## config.mk

```make
export PLATFORM = asap7
export DESIGN_NAME = dig_win_cnt
export DESIGN_NICKNAME = d
export VERILOG_FILES = /design/src/rtl/dig_pkg.sv /design/src/rtl/dig_ch_cnt.sv /design/src/rtl/dig_win_cnt.sv
export SDC_FILE = /design/constraint.sdc
export NUM_CORES = 1
export LEC_CHECK = 0
export ABC_AREA = 1
export BUFFER_PORTS_ARGS = -buffer_cell BUFx4_ASAP7_75t_R
export CORE_MARGIN = 1.2
export CORE_UTILIZATION = 60
export CORNER = BC
export CTS_CLUSTER_DIAMETER = 30
export DETAILED_ROUTE_END_ITERATION = 10
export PLACE_DENSITY = 0.81
export SETUP_SLACK_MARGIN = 40.0
export SKIP_CTS_REPAIR_TIMING = 1
export SLEW_MARGIN = 20
export SYNTH_ARGS = -nofsm -noshare
export SYNTH_HDL_FRONTEND = slang
export SYNTH_SLANG_ARGS = --single-unit
```

## constraint.sdc

```tcl
# times in ps, capacitances in fF
create_clock -name clk -period 870 [get_ports clk]
set_input_delay 261 -clock clk [delete_from_list [all_inputs] [get_ports clk]]
set_output_delay 261 -clock clk [all_outputs]
set_load 1 [all_outputs]
```

## src/rtl/dig_pkg.sv

```systemverilog
`default_nettype none
// ============================================================================
//  dig_pkg
//  Shared defaults and mode encoding for the windowed comparator counter.
//  Revision: 1.0
// ============================================================================
package dig_pkg;

    localparam int N_CH        = 4;
    localparam int CNT_W       = 8;
    localparam int WIN_W       = 21;
    localparam int SYNC_STAGES = 2;

    localparam logic MODE_LEVEL = 1'b0;
    localparam logic MODE_EDGE  = 1'b1;

endpackage
`default_nettype wire

```

## src/rtl/dig_ch_cnt.sv

```systemverilog
`default_nettype none
// ============================================================================
//  dig_ch_cnt
//  One comparator channel: synchronizer, edge detect, saturating accumulator
//  with sticky overflow, and the latched window result.
//  Revision: 1.0
// ============================================================================
module dig_ch_cnt #(
    parameter int CNT_W       = 8,
    parameter int SYNC_STAGES = 2
) (
    input  logic             clk,
    input  logic             rst,
    input  logic             i_async,
    input  logic             i_en,
    input  logic             i_mode,
    input  logic             i_capture,
    output logic [CNT_W-1:0] o_t,
    output logic             o_ovf
);
    import dig_pkg::*;

    localparam logic [CNT_W-1:0] c_max = '1;
    localparam logic [CNT_W-1:0] c_one = {{(CNT_W-1){1'b0}}, 1'b1};

    logic [SYNC_STAGES-1:0] r_sync;
    logic                   r_dly;
    logic [CNT_W-1:0]       r_acc;
    logic                   r_sticky;

    logic                   w_level;
    logic                   w_inc;
    logic                   w_at_max;
    logic [CNT_W-1:0]       w_acc_next;
    logic                   w_ovf_now;

    assign w_level    = r_sync[SYNC_STAGES-1];
    assign w_inc      = (i_mode == MODE_EDGE) ? (w_level & ~r_dly) : w_level;
    assign w_at_max   = (r_acc == c_max);
    assign w_acc_next = (w_inc && !w_at_max) ? (r_acc + c_one) : r_acc;
    // Overflow needs an event arriving while the accumulator is already full.
    assign w_ovf_now  = r_sticky | (w_inc & w_at_max);

    always_ff @(posedge clk or posedge rst) begin
        if (rst) begin
            r_sync   <= '0;
            r_dly    <= 1'b0;
            r_acc    <= '0;
            r_sticky <= 1'b0;
            o_t      <= '0;
            o_ovf    <= 1'b0;
        end else begin
            r_sync <= {r_sync[SYNC_STAGES-2:0], i_async};
            r_dly  <= w_level;
            if (!i_en) begin
                r_acc    <= '0;
                r_sticky <= 1'b0;
            end else if (i_capture) begin
                o_t      <= w_acc_next;
                o_ovf    <= w_ovf_now;
                r_acc    <= '0;
                r_sticky <= 1'b0;
            end else begin
                r_acc    <= w_acc_next;
                r_sticky <= w_ovf_now;
            end
        end
    end

endmodule
`default_nettype wire

```

## src/rtl/dig_win_cnt.sv

```systemverilog
`default_nettype none
// ============================================================================
//  dig_win_cnt
//  Multi-channel windowed event counter: shared window timer and capture
//  control driving N_CH per-channel counters.
//  Revision: 1.0
// ============================================================================
module dig_win_cnt #(
    parameter int N_CH        = dig_pkg::N_CH,
    parameter int CNT_W       = dig_pkg::CNT_W,
    parameter int WIN_W       = dig_pkg::WIN_W,
    parameter int SYNC_STAGES = dig_pkg::SYNC_STAGES
) (
    input  logic                  clk,
    input  logic                  rst,
    input  logic                  en,
    input  logic                  mode,
    input  logic [WIN_W-1:0]      win_len,
    input  logic [N_CH-1:0]       Voutc,
    output logic [N_CH*CNT_W-1:0] T,
    output logic                  t_valid,
    output logic [N_CH-1:0]       ovf
);
    import dig_pkg::*;

    localparam logic [WIN_W-1:0] c_one_win = {{(WIN_W-1){1'b0}}, 1'b1};

    logic             r_active;
    logic [WIN_W-1:0] r_cnt;
    logic             r_mode;
    logic             r_t_valid;

    logic [WIN_W-1:0] w_win_m1;
    logic [WIN_W-1:0] w_cnt_cur;
    logic             w_mode_cur;
    logic             w_capture;

    // A zero window length behaves as a one-cycle window.
    assign w_win_m1   = (win_len == '0) ? '0 : (win_len - c_one_win);
    // The first enabled cycle after idle is itself the first window cycle.
    assign w_cnt_cur  = r_active ? r_cnt  : w_win_m1;
    assign w_mode_cur = r_active ? r_mode : mode;
    assign w_capture  = en & (w_cnt_cur == '0);

    always_ff @(posedge clk or posedge rst) begin
        if (rst) begin
            r_active  <= 1'b0;
            r_cnt     <= '0;
            r_mode    <= MODE_LEVEL;
            r_t_valid <= 1'b0;
        end else begin
            r_t_valid <= w_capture;
            if (!en) begin
                r_active <= 1'b0;
                r_cnt    <= '0;
            end else if (w_capture) begin
                r_active <= 1'b1;
                r_cnt    <= w_win_m1;
                r_mode   <= mode;
            end else begin
                r_active <= 1'b1;
                r_cnt    <= w_cnt_cur - c_one_win;
                r_mode   <= w_mode_cur;
            end
        end
    end

    assign t_valid = r_t_valid;

    for (genvar g = 0; g < N_CH; g++) begin : g_ch
        dig_ch_cnt #(
            .CNT_W       (CNT_W),
            .SYNC_STAGES (SYNC_STAGES)
        ) u_ch (
            .clk       (clk),
            .rst       (rst),
            .i_async   (Voutc[g]),
            .i_en      (en),
            .i_mode    (w_mode_cur),
            .i_capture (w_capture),
            .o_t       (T[g*CNT_W +: CNT_W]),
            .o_ovf     (ovf[g])
        );
    end : g_ch

endmodule
`default_nettype wire

```

# After elaboration in Yosys (flattened, before gate mapping)

Cells that the tools add are included.

Output and inout bits: 37
Word-level logic and storage cells: 97
Bits in registers: 108
Input bits: 29

Bitwise logic cells: 17
Equality and inequality tests: 4
Reduce and logical (&&, ||, !) cells: 11
Add/sub/neg operators: 6
Muxes and demuxes: 31

Operator list:

| operator                | count |
|---|---|
| $mux W8                 | 12 |
| $mux W21                | 4 |
| $logic_not A21 Y1       | 2 |
| $sub A21 B1 Y21 const B | 2 |
| $add A8 B1 Y8 const B   | 4 |
| $eq A8 B8 Y1 const B    | 4 |
| $mux W1                 | 15 |
| $and A1 B1 Y1           | 9 |
| $logic_and A1 B1 Y1     | 4 |
| $logic_not A1 Y1        | 4 |
| $not A1 Y1              | 4 |
| $or A1 B1 Y1            | 4 |
| $reduce_and A2 Y1       | 1 |

# Logic depth before layout (Yosys ltp)

Gate-level depths: netlist of the first run.

Depth after elaboration: 7
Depth in mapped cells: 18
Gate-level depth less buffers: 17

# By module

A second synthesis of the first run with hierarchy kept.

Cells, all modules: 782
Area total of the unflattened synthesis: 104.393 µm²

By module, submodules not included:

| module                        | times used | cells each | area an instance (µm²) |
|---|---|---|---|
| dig_ch_cnt (g_ch[1].u_ch ...) | 3          | 111        | 16.053 |
| dig_win_cnt                   | 1          | 332        | 39.658 |
| dig_ch_cnt (g_ch[0].u_ch)     | 1          | 117        | 16.577 |

# Least setup slack after synthesis of the first run

Ideal clock, no wire load.

Path type: input -> register
From: input port win_len[9]
To: register g_ch[0].u_ch.o_t[0]
Required time: 854.9 ps
Stages: 17
Path buffers: 2
Setup slack: 308.3 ps
Arrival time: 546.6 ps
Library setup time: 15.1 ps
Path through: NOR2x1 NAND2x1 NOR2x1 NAND3x2 NAND2x1 AOI21x1 NOR2x1 NAND2x2 NOR2x2 INVx2 NOR2x2 AND2x2 BUFx6f NAND2x2 BUFx6f NAND2x1 NAND2x1

Word-level cells in the longest chain between the ends: 6

RTL lines:

| item                                                 | line              | RTL |
|---|---|---|
| start, declared                                      | dig_win_cnt.sv:18 | `input logic [WIN_W-1:0] win_len,` |
| $sub A21 B1 Y21 or $logic_not A21 Y1 (tied branches) | dig_win_cnt.sv:39 | `assign w_win_m1 = (win_len == '0) ? '0 : (win_len - c_one_win);` |
| $mux W21 *                                           | dig_win_cnt.sv:39 |  |
| $mux W21 *                                           | dig_win_cnt.sv:41 | `assign w_cnt_cur = r_active ? r_cnt : w_win_m1;` |
| $logic_not A21 Y1 *                                  | dig_win_cnt.sv:43 | `assign w_capture = en & (w_cnt_cur == '0);` |
| $and A1 B1 Y1 *                                      | dig_win_cnt.sv:43 |  |
| $reduce_and A2 Y1 (no source line) *                 | --                |  |
| end signal, assigned                                 | dig_ch_cnt.sv:59  | `o_t <= w_acc_next;` |
| end, declared                                        | dig_ch_cnt.sv:18  | `output logic [CNT_W-1:0] o_t,` |

Every way passes the cells marked *; elsewhere a longest branch is shown, timed or not.
A chain may end at the register's enable or synchronous reset.

# Final worst setup path of the first run

From: input port win_len[0]
To: register g_ch[1].u_ch.o_t[4]

Word-level cells in the longest chain between the ends: 6

RTL lines:

| item                                                 | line |
|---|---|
| $sub A21 B1 Y21 or $logic_not A21 Y1 (tied branches) | dig_win_cnt.sv:39 |
| $mux W21 *                                           | dig_win_cnt.sv:39 |
| $mux W21 *                                           | dig_win_cnt.sv:41 |
| $logic_not A21 Y1 *                                  | dig_win_cnt.sv:43 |
| $and A1 B1 Y1 *                                      | dig_win_cnt.sv:43 |
| $reduce_and A2 Y1 (no source line) *                 | -- |
| end signal, assigned                                 | dig_ch_cnt.sv:59 |
| end, declared                                        | dig_ch_cnt.sv:18 |

Marks and branches as above.

==> results.rst, run 1 <==
.. list-table::
   :header-rows: 1

   * - Metric
     - Value
   * - Run status
     - completed
   * - Aggregate global-route resource usage
     - 8.755%
   * - Most prevalent standard cell on the critical path
     - NOR2x2
   * - Count of buffers from port buffering
     - 65
   * - Placeable core region
     - 164.5 um2
   * - Ratio of cells with drive above 1 in the final layout
     - between 20% and 30%
   * - Worst hold path endpoint
     - g_ch[3].u_ch.r_sync[1]
   * - Number of global-route vias before repair
     - 6233
   * - Crit path buf inv count
     - 3
   * - Cell count after placement
     - 998
   * - Flop-to-flop setup slack
     - 403 ps
   * - Cell type group with the largest total delay on the critical path
     - simple AND/OR/NAND/NOR gates
   * - Post-detail-place hpwl
     - 1246 um
   * - Cell Rows
     - between 40 and 50
   * - Final #Nets
     - 944
   * - Setup TNS Final
     - 0 ps
   * - Setup-violating endpoint count in the final report
     - 0
   * - Reg-to-reg critical path startpoint
     - r_active
   * - Clock latency reported for the late side of the worst-skew pair
     - 53 ps
   * - Required time at the worst-slack endpoint
     - approximately 900 ps
   * - Power Dens Cells
     - 2601 mW/mm2
   * - Max Cap Viol
     - 0
   * - Hold Fails Final Rpt
     - 0
   * - Shortest clock period the worst path allows after layout
     - 621.8 ps
   * - Crit-path cells
     - BUFx4, NOR2x2, NAND2x2, NOR2x2, NAND3x2, NAND2x1, AOI21x1, NOR2x1, NAND2x2, NOR2x2, INVx2, NOR2x2, AND2x2, BUFx3, NAND3x1, NAND2x1
   * - Detailed-router iteration count before antenna repair
     - 2
   * - Final routed wirelength across all metal layers
     - 1652 um
   * - Vias
     - 6320
   * - Sequential cell area fraction in the yosys report
     - between 40 and 50%
   * - Number of max-slew violations in the final report
     - 0
   * - Maximum number of pins on one net before global-route repair
     - 65
   * - Mean post-synth cell area
     - 0.1356 um2
   * - Clock transition at the register clock pins on the worst setup and hold paths after CTS
     - 24 ps
   * - Delay contributed by the slowest stage of the critical path
     - 49 ps
   * - CP max-delay cell
     - BUFx3
   * - Buffer type at the clock tree root
     - BUFx4
   * - Die H
     - 15.45 um
   * - Post-DR wirelength/cell
     - 1.629 um
   * - Tightest Pin Transition
     - 184.3 ps
   * - CP endpoint kind
     - flip-flop
   * - Layout Area Growth over Synthesis
     - 14.09%
   * - Final weighted congestion in routability-driven placement
     - between 0.5 and 0.6
   * - Most frequent cells in the layout
     - NAND2x1, INVx1, DFFASRHQNx1, TIEHIx1, BUFx4
   * - Post-Syn Instances
     - 753
   * - Most frequent standard cell in the layout excluding fill and tap cells
     - NAND2x1
   * - Number of design-rule violations left by the first detailed-router iteration
     - between 100 and 150
   * - Worst flop-to-flop path endpoint
     - g_ch[1].u_ch.o_t[4]
   * - Number of nets with antenna violations after routing
     - 0
   * - TritonCTS sink count
     - 108
   * - Horizontal die dimension
     - 15.45 um
   * - Worst slack on hold paths
     - around 31 ps
   * - Area enclosed by the die boundary
     - 238.5 um2
   * - Overall power of the completed layout
     - around 0.0003 W
   * - Deepest clock path buffer count
     - 2
   * - Highest ir drop seen on vdd
     - around 1 mV
   * - Largest fanout on the critical path
     - 42
   * - Aggregate global routing overflow
     - 0
   * - Global-route wire length before repair
     - 2834 um
   * - TritonCTS Buffers
     - 9
   * - Setup repair after global routing missed its margin
     - no
   * - Worst min-delay path category
     - flip-flop to flip-flop
   * - Path depth of the worst reg2reg path
     - 13
   * - I/O pins
     - 66
   * - Ratio of final minimum period to clock period
     - around 70%
   * - Critical path launch point type
     - input pin
   * - Category of the critical setup timing path
     - input pin to flip-flop
   * - Count of synthesis-stage warnings from yosys
     - 1
   * - CTS H-tree lvls
     - 3
   * - Static power due to leakage
     - 57.82 nW
   * - Clock skew after layout
     - 5.642 ps
   * - TritonCTS clock tree
     - built
   * - Post-synthesis register bit count
     - 108
   * - Arrival @ worst endpoint
     - about 670 ps
   * - Maximum frequency from static timing analysis
     - roughly 1600 MHz
   * - Post-detailed-route via-to-cell ratio
     - around 6.2
   * - Post-synthesis cell area
     - 102.1 um2
   * - Number of instances on the worst hold path
     - 1
   * - Max-Slew Margin vs Limit
     - a little over two fifths
   * - Diodes inserted
     - 0
   * - Number of distinct library cell variants in the gate-level netlist after synthesis
     - 27
   * - Post-layout instance count excluding filler cells
     - 1014
   * - Initial cell density of the core
     - 62.08%
   * - Final core occ
     - 70.83%
   * - Hold Startpoint
     - g_ch[3].u_ch.r_sync[0]
   * - Drt drc
     - 0
-- layout make-up --
cell class / count / area, um2
multi-input cells: 490 / 53.22
fillers: 840 / 47.97
flip-flops and latches: 108 / 40.94
repair buffers: 71 / 7.334
inverters: 127 / 5.584
tie cells: 108 / 4.724
well taps: 94 / 2.741
clock buffers: 10 / 1.152
clock inverters: 6 / 0.8019
-- cell usage after synthesis --
master | instances | share of area, %
AND2x2 | 67 | 5.7
AND3x1 | 7 | 0.60
AND4x1 | 5 | 0.50
AO21x1 | 12 | 1.0
AOI211x1 | 7 | 1.2
AOI21x1 | 36 | 4.1
AOI22x1 | 1 | 0.14
BUFx2 | 22 | 1.6
BUFx6f | 5 | 0.71
DFFASRHQNx1 | 108 | 40
INVx1 | 126 | 5.4
INVx2 | 1 | 0.057
NAND2x1 | 135 | 12
NAND2x2 | 6 | 0.86
NAND3x1 | 42 | 6.6
NAND3x2 | 1 | 0.29
NOR2x1 | 70 | 6.0
NOR2x2 | 7 | 1.0
NOR3x1 | 5 | 0.79
OA211x2 | 2 | 0.23
OA21x2 | 11 | 1.1
OAI21x1 | 30 | 3.4
OR2x2 | 3 | 0.26
OR4x1 | 1 | 0.10
TIEHIx1 | 1 | 0.043
XNOR2x2 | 7 | 1.1
XOR2x2 | 35 | 5.5
-- how the worst max path moves through the flow --
stage	startpoint	end	slack [ps]	cells past startpoint
after floorplan	win_len[9]	g_ch[0].u_ch.o_t[0]	308	17
after global placement	win_len[0]	r_cnt[12]	204	14
after detailed placement	win_len[0]	g_ch[1].u_ch.o_t[7]	214	16
after CTS	win_len[0]	g_ch[2].u_ch.o_t[7]	267	16
after global routing	win_len[9]	g_ch[1].u_ch.o_t[7]	244	16
final	win_len[0]	g_ch[1].u_ch.o_t[4]	248	16
-- power by group --
part	total (W)	internal [W]	switching (W)
Combinational	0.0000721	0.0000270	0.0000451
Clock	0.000108	0.0000389	0.0000693
Sequential	0.000123	0.000120	0.00000241
Total	0.000303	0.000186	0.000117
-- kinds of logic (layout without fill, tap and decap cells) --
kind of cell | count (synthesis) | after routing | synth area share, %
flip-flops | 108 | 108 | 40.10
other | 1 | 108 | 0.04284
buffers and inverters | 154 | 214 | 7.740
AO/OA/AOI/OAI | 99 | 99 | 11.24
XOR/XNOR | 42 | 42 | 6.597
AND/OR/NAND/NOR | 349 | 349 | 34.29
-- state kept, by name, indices dropped and copies added (netlist names) --
signal / count
r_active: 1
r_mode: 1
g_ch.u_ch.r_sticky: 4
g_ch.u_ch.r_sync: 8
r_cnt: 21
g_ch.u_ch.r_acc: 32
t_valid: 1
g_ch.u_ch.o_ovf: 4
g_ch.u_ch.o_t: 32
g_ch.u_ch.r_dly: 4
-- layer usage --
| layer | track usage (%) | vias to the layer above | wire length (um) |
|---|---|---|---|
| M1 | - | 2498 | - |
| M2 | 19.21 | 3497 | 630 |
| M3 | 18.95 | 285 | 858 |
| M4 | 2.030 | 40 | 126 |
| M5 | 2.163 | 0 | 37 |
| M6 | 0 | 0 | 0 |
| M7 | 0 | - | 0 |
-- metrics by stage --
stage	instance area (um2)	worst slack (ps)
finish	116.5	248.2
CTS	116.5	267.2
floorplan	106.8	308.3
detailed placement	114.5	214.2
global placement	114.1	204.2
global route	116.5	244.0
No activity file was read; power rests on OpenSTA's default activity.
==> run 2, diff against run 1 <==
==> constraint.sdc (replaced) <==
# times in ps, capacitances in fF
create_clock -name clk -period 600 [get_ports clk]
set_input_delay 180 -clock clk [delete_from_list [all_inputs] [get_ports clk]]
set_output_delay 180 -clock clk [all_outputs]
set_load 1 [all_outputs]
==> run 2 against run 1 <==
  * Global-route usage is 0.082 points higher
  * Sequential share of layout area is 0.053 points lower
  * Core utilization grew 0.11 points
  * Power is 43% higher
  * Clock-buffer cell count up 2
  * Setup slack worse by 150 ps
  * Critical path depth decreased by 1
  * Critical endpoint is now g_ch[3].u_ch.r_acc[3]
  * Largest power group unchanged
==> results.rst, run 2 (same netlist as run 1, synthesis figures left out) <==
.. list-table::
   :header-rows: 1

   * - Metric
     - Value
   * - Most prevalent standard cell on the critical path
     - NOR2x2
   * - Post-detail-place hpwl
     - 1271 um
   * - Crit-path cells
     - BUFx4, NOR2x2, NAND2x2, NOR2x2, NAND3x2, NAND2x1, AOI21x1, NOR2x1, NAND2x2, NOR2x2, INVx2, NOR2x2, AOI21x1, BUFx3, AND2x2
   * - Clock transition at the register clock pins on the worst setup and hold paths after CTS
     - 23 ps
   * - Most frequent standard cell in the layout excluding fill and tap cells
     - NAND2x1
   * - Crit path buf inv count
     - 3
   * - Placeable core region
     - 164.5 um2
   * - Overall power of the completed layout
     - 0.0004331 W
   * - Count of fill cells added during filler insertion
     - 859
   * - Number of global-route vias before repair
     - between 6000 and 7000
   * - Sequential cell area
     - 40.94 um2
   * - Aggregate global routing overflow
     - 0
   * - Highest ir drop seen on vdd
     - 1.393 mV
   * - Drt drc
     - 0
   * - Post-detailed-route via-to-cell ratio
     - 6.217
   * - TritonCTS clock tree
     - built
   * - Setup-violating endpoint count in the final report
     - 0
   * - Count of buffers from port buffering
     - 65
   * - Arrival @ worst endpoint
     - 535 ps
   * - Dpl cell area
     - 114.7 um2
   * - Final WS setup
     - between 100 and 150 ps
   * - Detailed-router iteration count before antenna repair
     - 4
   * - CP max-delay cell
     - NAND3x2
   * - Number of max-slew violations in the final report
     - 0
   * - Source of the critical timing path
     - win_len[0]
   * - Required time at the worst-slack endpoint
     - between 600 and 700 ps
   * - Maximum frequency from static timing analysis
     - 2009 MHz
   * - Final #Nets
     - 947
   * - Number of nets with antenna violations after routing
     - 0
   * - Post-layout instance count excluding filler cells
     - 1017
   * - Flop-to-flop setup slack
     - roughly 190 ps
   * - Path depth of the worst reg2reg path
     - 12
   * - Deepest clock path buffer count
     - 2
   * - Tightest Pin Transition
     - about 250 ps
   * - Shortest clock period the worst path allows after layout
     - about 500 ps
   * - Vias
     - 6323
   * - Setup TNS Final
     - 0 ps
   * - Register share of total power
     - 41.1%
   * - Static power due to leakage
     - 58.16 nW
   * - Die H
     - 15.45 um
   * - Post-Layout Inst Area
     - 116.7 um2
   * - Most frequent cells in the layout
     - NAND2x1, INVx1, DFFASRHQNx1, TIEHIx1, BUFx4
   * - Ratio of cells with drive above 1 in the final layout
     - 25.03%
   * - Final routed wirelength across all metal layers
     - around 1700 um
   * - Area enclosed by the die boundary
     - roughly 240 um2
   * - Cell Rows
     - 47
   * - Maximum number of pins on one net before global-route repair
     - 67
   * - Category of the critical setup timing path
     - input pin to flip-flop
   * - Max Cap Viol
     - 0
   * - Initial cell density of the core
     - 62.08%
   * - Clock skew after layout
     - between 4 and 5 ps
   * - Hold Fails Final Rpt
     - 0
   * - Layout Area Growth over Synthesis
     - 14.26%
   * - Worst path depth
     - 15
   * - Diodes inserted
     - 0
   * - Share of total power consumed by net switching
     - 37.28%
   * - Final weighted congestion in routability-driven placement
     - 0.5730
   * - I/O pins
     - 66
   * - Clock latency reported for the late side of the worst-skew pair
     - 51 ps
   * - Worst slack, placed
     - roughly 56 ps
   * - Max-Slew Margin vs Limit
     - 20.52%
   * - Worst flop-to-flop path endpoint
     - g_ch[3].u_ch.r_acc[3]
   * - Number of instances on the worst hold path
     - 1
   * - CTS H-tree lvls
     - 3
   * - Aggregate global-route resource usage
     - 8.837%
   * - Largest fanout on the critical path
     - 27
   * - Worst min-delay path category
     - flip-flop to flip-flop
   * - Delay contributed by the slowest stage of the critical path
     - 39 ps
   * - Leading registers by flop count
     - g_ch.u_ch.o_t (32), g_ch.u_ch.r_acc (32), r_cnt (21)
   * - Internal power
     - 0.0002716 W
   * - Horizontal die dimension
     - 15.45 um
   * - Buffer type at the clock tree root
     - BUFx4
   * - Global-route wire length before repair
     - 2836 um
   * - Run status
     - completed
   * - TritonCTS sink count
     - 108
   * - Power Dens Cells
     - around 3700 mW/mm2
   * - Critical path destination
     - g_ch[3].u_ch.r_acc[3]
   * - Cell count after placement
     - 1001
   * - Ratio of final minimum period to clock period
     - between 80% and 90%
   * - TritonCTS Buffers
     - 9
   * - Area used by multi-input combinational logic
     - 53.22 um2
   * - Portion of total power attributed to combinational logic
     - 24.0%
   * - Critical path launch point type
     - input pin
   * - Post-DR wirelength/cell
     - roughly 1.6 um
   * - Switching power total
     - 0.0001615 W
   * - Number of design-rule violations left by the first detailed-router iteration
     - 136
   * - Reg-to-reg critical path startpoint
     - r_active
   * - Setup repair after global routing missed its margin
     - no
   * - CP endpoint kind
     - flip-flop
   * - Cell type group with the largest total delay on the critical path
     - simple AND/OR/NAND/NOR gates
   * - Clock network fraction of total power
     - 34.9%
[run 2: changes by cell type in the layout (fill, tap and decap cells not counted), sizes merged]
cell / previous run / this run
BUF: 81 / 86
INV: 132 / 130
[run 2: power groups by stage]
stage / Sequential [W] / Clock (W) / Combinational [W]
2_1_floorplan: 0.000183 / 0 / 0.0000872
3_3_place_gp: 0.000183 / 0 / 0.000102
3_5_place_dp: 0.000184 / 0 / 0.000104
4_1_cts: 0.000178 / 0.000152 / 0.000104
5_1_grt: 0.000178 / 0.000160 / 0.000109
6_report: 0.000178 / 0.000151 / 0.000104
[run 2: per-layer routing]
metal	vias up	wire, um	global-route usage (%)
M1	2504	-	-
M2	3485	619	19.57
M6	0	0	0
M5	0	38	2.129
M3	290	863	18.85
M7	-	0	0
M4	44	142	2.289
[run 2: worst min-delay path by stage]
stage	endpoint	from	slack, ps
floorplan	g_ch[0].u_ch.r_sync[1]	g_ch[0].u_ch.r_sync[0]	31
global placement	g_ch[3].u_ch.r_sync[1]	g_ch[3].u_ch.r_sync[0]	31
detailed placement	g_ch[0].u_ch.r_sync[1]	g_ch[0].u_ch.r_sync[0]	32
CTS	g_ch[0].u_ch.r_sync[1]	g_ch[0].u_ch.r_sync[0]	31
global route	g_ch[0].u_ch.r_sync[1]	g_ch[0].u_ch.r_sync[0]	32
finish	g_ch[3].u_ch.r_sync[1]	g_ch[3].u_ch.r_sync[0]	31
[run 2: cell type report]
class	count	area share (%)
inverter	127	4.786
multi-input combinational	490	45.61
tap	94	2.349
clock buffer	12	1.150
sequential	108	35.09
tie	108	4.049
timing repair buffer	74	6.461
clock inverter	4	0.4999
[run 2: worst register-to-register path: stages, from the launching register on]
cell and delay, ps:
DFFASRHQNx1 42, BUFx3 34, INVx1 63, AND2x2 35, AOI21x1 19, NOR2x1 26, NAND2x2 25, NOR2x2 23
INVx2 15, NOR2x2 16, AOI21x1 31, BUFx3 40, AND2x2 25
[run 2: stage by stage]
| step | utilization [%] | hold WS (ps) |
|---|---|---|
| floorplan | - | 30.83 |
| global placement | 69.77 | 31.13 |
| detailed placement | 69.77 | 32.05 |
| CTS | 70.94 | 30.59 |
| global route | 70.94 | 32.47 |
| finish | 70.94 | 30.87 |
==> run 3, diff against run 2 <==
==> constraint.sdc (replaced) <==
# times in ps, capacitances in fF
create_clock -name clk -period 485 [get_ports clk]
set_input_delay 145.5 -clock clk [delete_from_list [all_inputs] [get_ports clk]]
set_output_delay 145.5 -clock clk [all_outputs]
set_load 1 [all_outputs]
==> run 3 against run 2 <==
  * Clock-buffer cell count down 1
  * Hold slack worse by 1.2 ps
  * Wire length shrank 2.0%
  * Power rose by 19%
  * Non-clock buffer count up 4
  * Flip-flop and latch count stayed put
  * Cell count hardly changed
  * Register-to-register slack worse by 53 ps
  * Combinational power is 25% higher
  * Design area is essentially flat
  * Critical path type unchanged
  * Largest cell class unchanged
==> results.rst, run 3 (same netlist as run 1, synthesis figures left out) <==
.. list-table::
   :header-rows: 1

   * - Metric
     - Value
   * - Post-detail-place hpwl
     - 1272 um
   * - Power Dens Cells
     - 4400 mW/mm2
   * - Layout Area Growth over Synthesis
     - 14.31%
   * - Vias
     - 6331
   * - Static power due to leakage
     - 58.71 nW
   * - Aggregate global-route resource usage
     - 8.729%
   * - Ratio of final minimum period to clock period
     - 90.16%
   * - Shortest clock period the worst path allows after layout
     - 437.3 ps
   * - Delay contributed by the slowest stage of the critical path
     - 30 ps
   * - Most frequent standard cell in the layout excluding fill and tap cells
     - NAND2x1
   * - Horizontal die dimension
     - 15.45 um
   * - Area enclosed by the die boundary
     - 238.5 um2
   * - Setup repair after global routing missed its margin
     - no
   * - Number of global-route vias before repair
     - 6154
   * - Count of buffers from port buffering
     - 65
   * - Most prevalent standard cell on the critical path
     - NOR2x2
   * - Max Cap Viol
     - 0
   * - Clock transition at the register clock pins on the worst setup and hold paths after CTS
     - ~21 ps
   * - Arrival @ worst endpoint
     - 483 ps
   * - Number of nets with antenna violations after routing
     - 0
   * - Maximum frequency from static timing analysis
     - approximately 2300 MHz
   * - Clock latency reported for the late side of the worst-skew pair
     - 51 ps
   * - I/O pins
     - 66
   * - Maximum number of pins on one net before global-route repair
     - 54
   * - TritonCTS Buffers
     - 9
   * - Critical path launch point type
     - input pin
   * - Crit-path cells
     - BUFx4, NOR2x2, NAND2x2, NOR2x2, NAND3x2, NAND2x1, AOI21x1, NOR2x1, NAND2x2, NOR2x2, INVx2, NOR2x2, AND2x2, BUFx6f, NAND3x1, NAND2x1
   * - Drt drc
     - 0
   * - Aggregate global routing overflow
     - 0
   * - Final weighted congestion in routability-driven placement
     - 0.5876
   * - CP max-delay cell
     - NAND3x2
   * - Hold Fails Final Rpt
     - 0
   * - Max-Slew Margin vs Limit
     - 41.30%
   * - Most frequent cells in the layout
     - NAND2x1, INVx1, DFFASRHQNx1, TIEHIx1, BUFx4
   * - Highest ir drop seen on vdd
     - 1.963 mV
   * - Buffer type at the clock tree root
     - BUFx4
   * - Number of design-rule violations left by the first detailed-router iteration
     - 82
   * - Global-route wire length before repair
     - roughly 2800 um
   * - Final routed wirelength across all metal layers
     - ~1600 um
   * - Post-detailed-route via-to-cell ratio
     - 6.219
   * - Placeable core region
     - 164.5 um2
   * - Post-DR wirelength/cell
     - 1.600 um
   * - Setup TNS Final
     - 0 ps
   * - Die H
     - 15.45 um
   * - TritonCTS sink count
     - 108
   * - Final #Nets
     - 951
   * - Tightest Pin Transition
     - 187.9 ps
   * - Setup-violating endpoint count in the final report
     - 0
   * - Clock skew after layout
     - 4.074 ps
   * - CTS H-tree lvls
     - 3
   * - Dpl cell area
     - around 120 um2
   * - Initial cell density of the core
     - 62.08%
   * - Worst min-delay path category
     - flip-flop to flip-flop
   * - Ratio of cells with drive above 1 in the final layout
     - roughly a quarter
   * - Run status
     - completed
   * - Diodes inserted
     - 0
   * - Deepest clock path buffer count
     - 2
   * - Detailed-router iteration count before antenna repair
     - 4
   * - TritonCTS clock tree
     - built
   * - Cell Rows
     - 47
   * - Category of the critical setup timing path
     - input pin to flip-flop
   * - Required time at the worst-slack endpoint
     - 531 ps
   * - Number of max-slew violations in the final report
     - 0
   * - CP endpoint kind
     - flip-flop
   * - Leading registers by flop count
     - g_ch.u_ch.o_t (32), g_ch.u_ch.r_acc (32), r_cnt (21)
   * - Post-Layout Inst Area
     - around 120 um2
   * - Largest fanout on the critical path
     - 42
run 3: path summary, 6_finish.rpt:
| check | startpoint | end | slack, ps | cells past startpoint |
|---|---|---|---|---|
| min in group asynchronous | rst | g_ch[3].u_ch.o_t[7] | 142 | 2 |
| worst max-delay path | win_len[0] | g_ch[2].u_ch.o_t[0] | 48 | 16 |
| worst min-delay path | g_ch[0].u_ch.r_sync[0] | g_ch[0].u_ch.r_sync[1] | 30 | 1 |
| worst min register to register | g_ch[0].u_ch.r_sync[0] | g_ch[0].u_ch.r_sync[1] | 30 | 1 |
| worst max register to register | r_active | g_ch[2].u_ch.o_t[0] | 142 | 12 |
| max in group asynchronous | rst | g_ch[2].u_ch.o_t[2] | 276 | 3 |
run 3: metrics by stage:
stage | setup WS [ps] | util [%] | hold WS (ps) | power [W] | instances
global placement | 10.38 | 70.16 | 31.14 | 0.0003547 | 1005
floorplan | 40.05 | - | 30.83 | 0.0003348 | 860
CTS | 55.35 | 70.97 | 30.05 | 0.0005164 | 1018
global route | 41.57 | 70.97 | 30.86 | 0.0005323 | 1018
finish | 47.74 | 70.97 | 29.62 | 0.0005135 | 1018
detailed placement | 2.057 | 70.16 | 31.22 | 0.0003563 | 1005
run 3: area by class of cell:
class                   count  area (um2)
multi-input cells         490       53.28
fillers                   891       47.75
flip-flops and latches    108       40.94
repair buffers             78       8.121
inverters                 127       5.584
tie cells                 108       4.724
well taps                  94       2.741
clock buffers              11       1.166
clock inverters             2      0.1604
run 3: per-layer routing:
metal	global-route usage [%]	vias up	routed length [um]
M2	20.40	3484	636
M4	1.900	47	135
M6	0	0	0
M3	17.82	291	819
M1	-	2509	-
M5	2.383	0	38
M7	0	-	0
run 3: report_power, final:
group,total [W],switching (W),internal [W]
Combinational,0.000130,0.0000810,0.0000488
Clock,0.000163,0.000105,0.0000590
Sequential,0.000220,0.00000430,0.000216
Total,0.000514,0.000190,0.000324
run 3: worst max-delay path: cells and delay by family:
kind            cells  cell delay (ps)
simple gates       12              230
buf+inv             3               56
compound gates      1               20
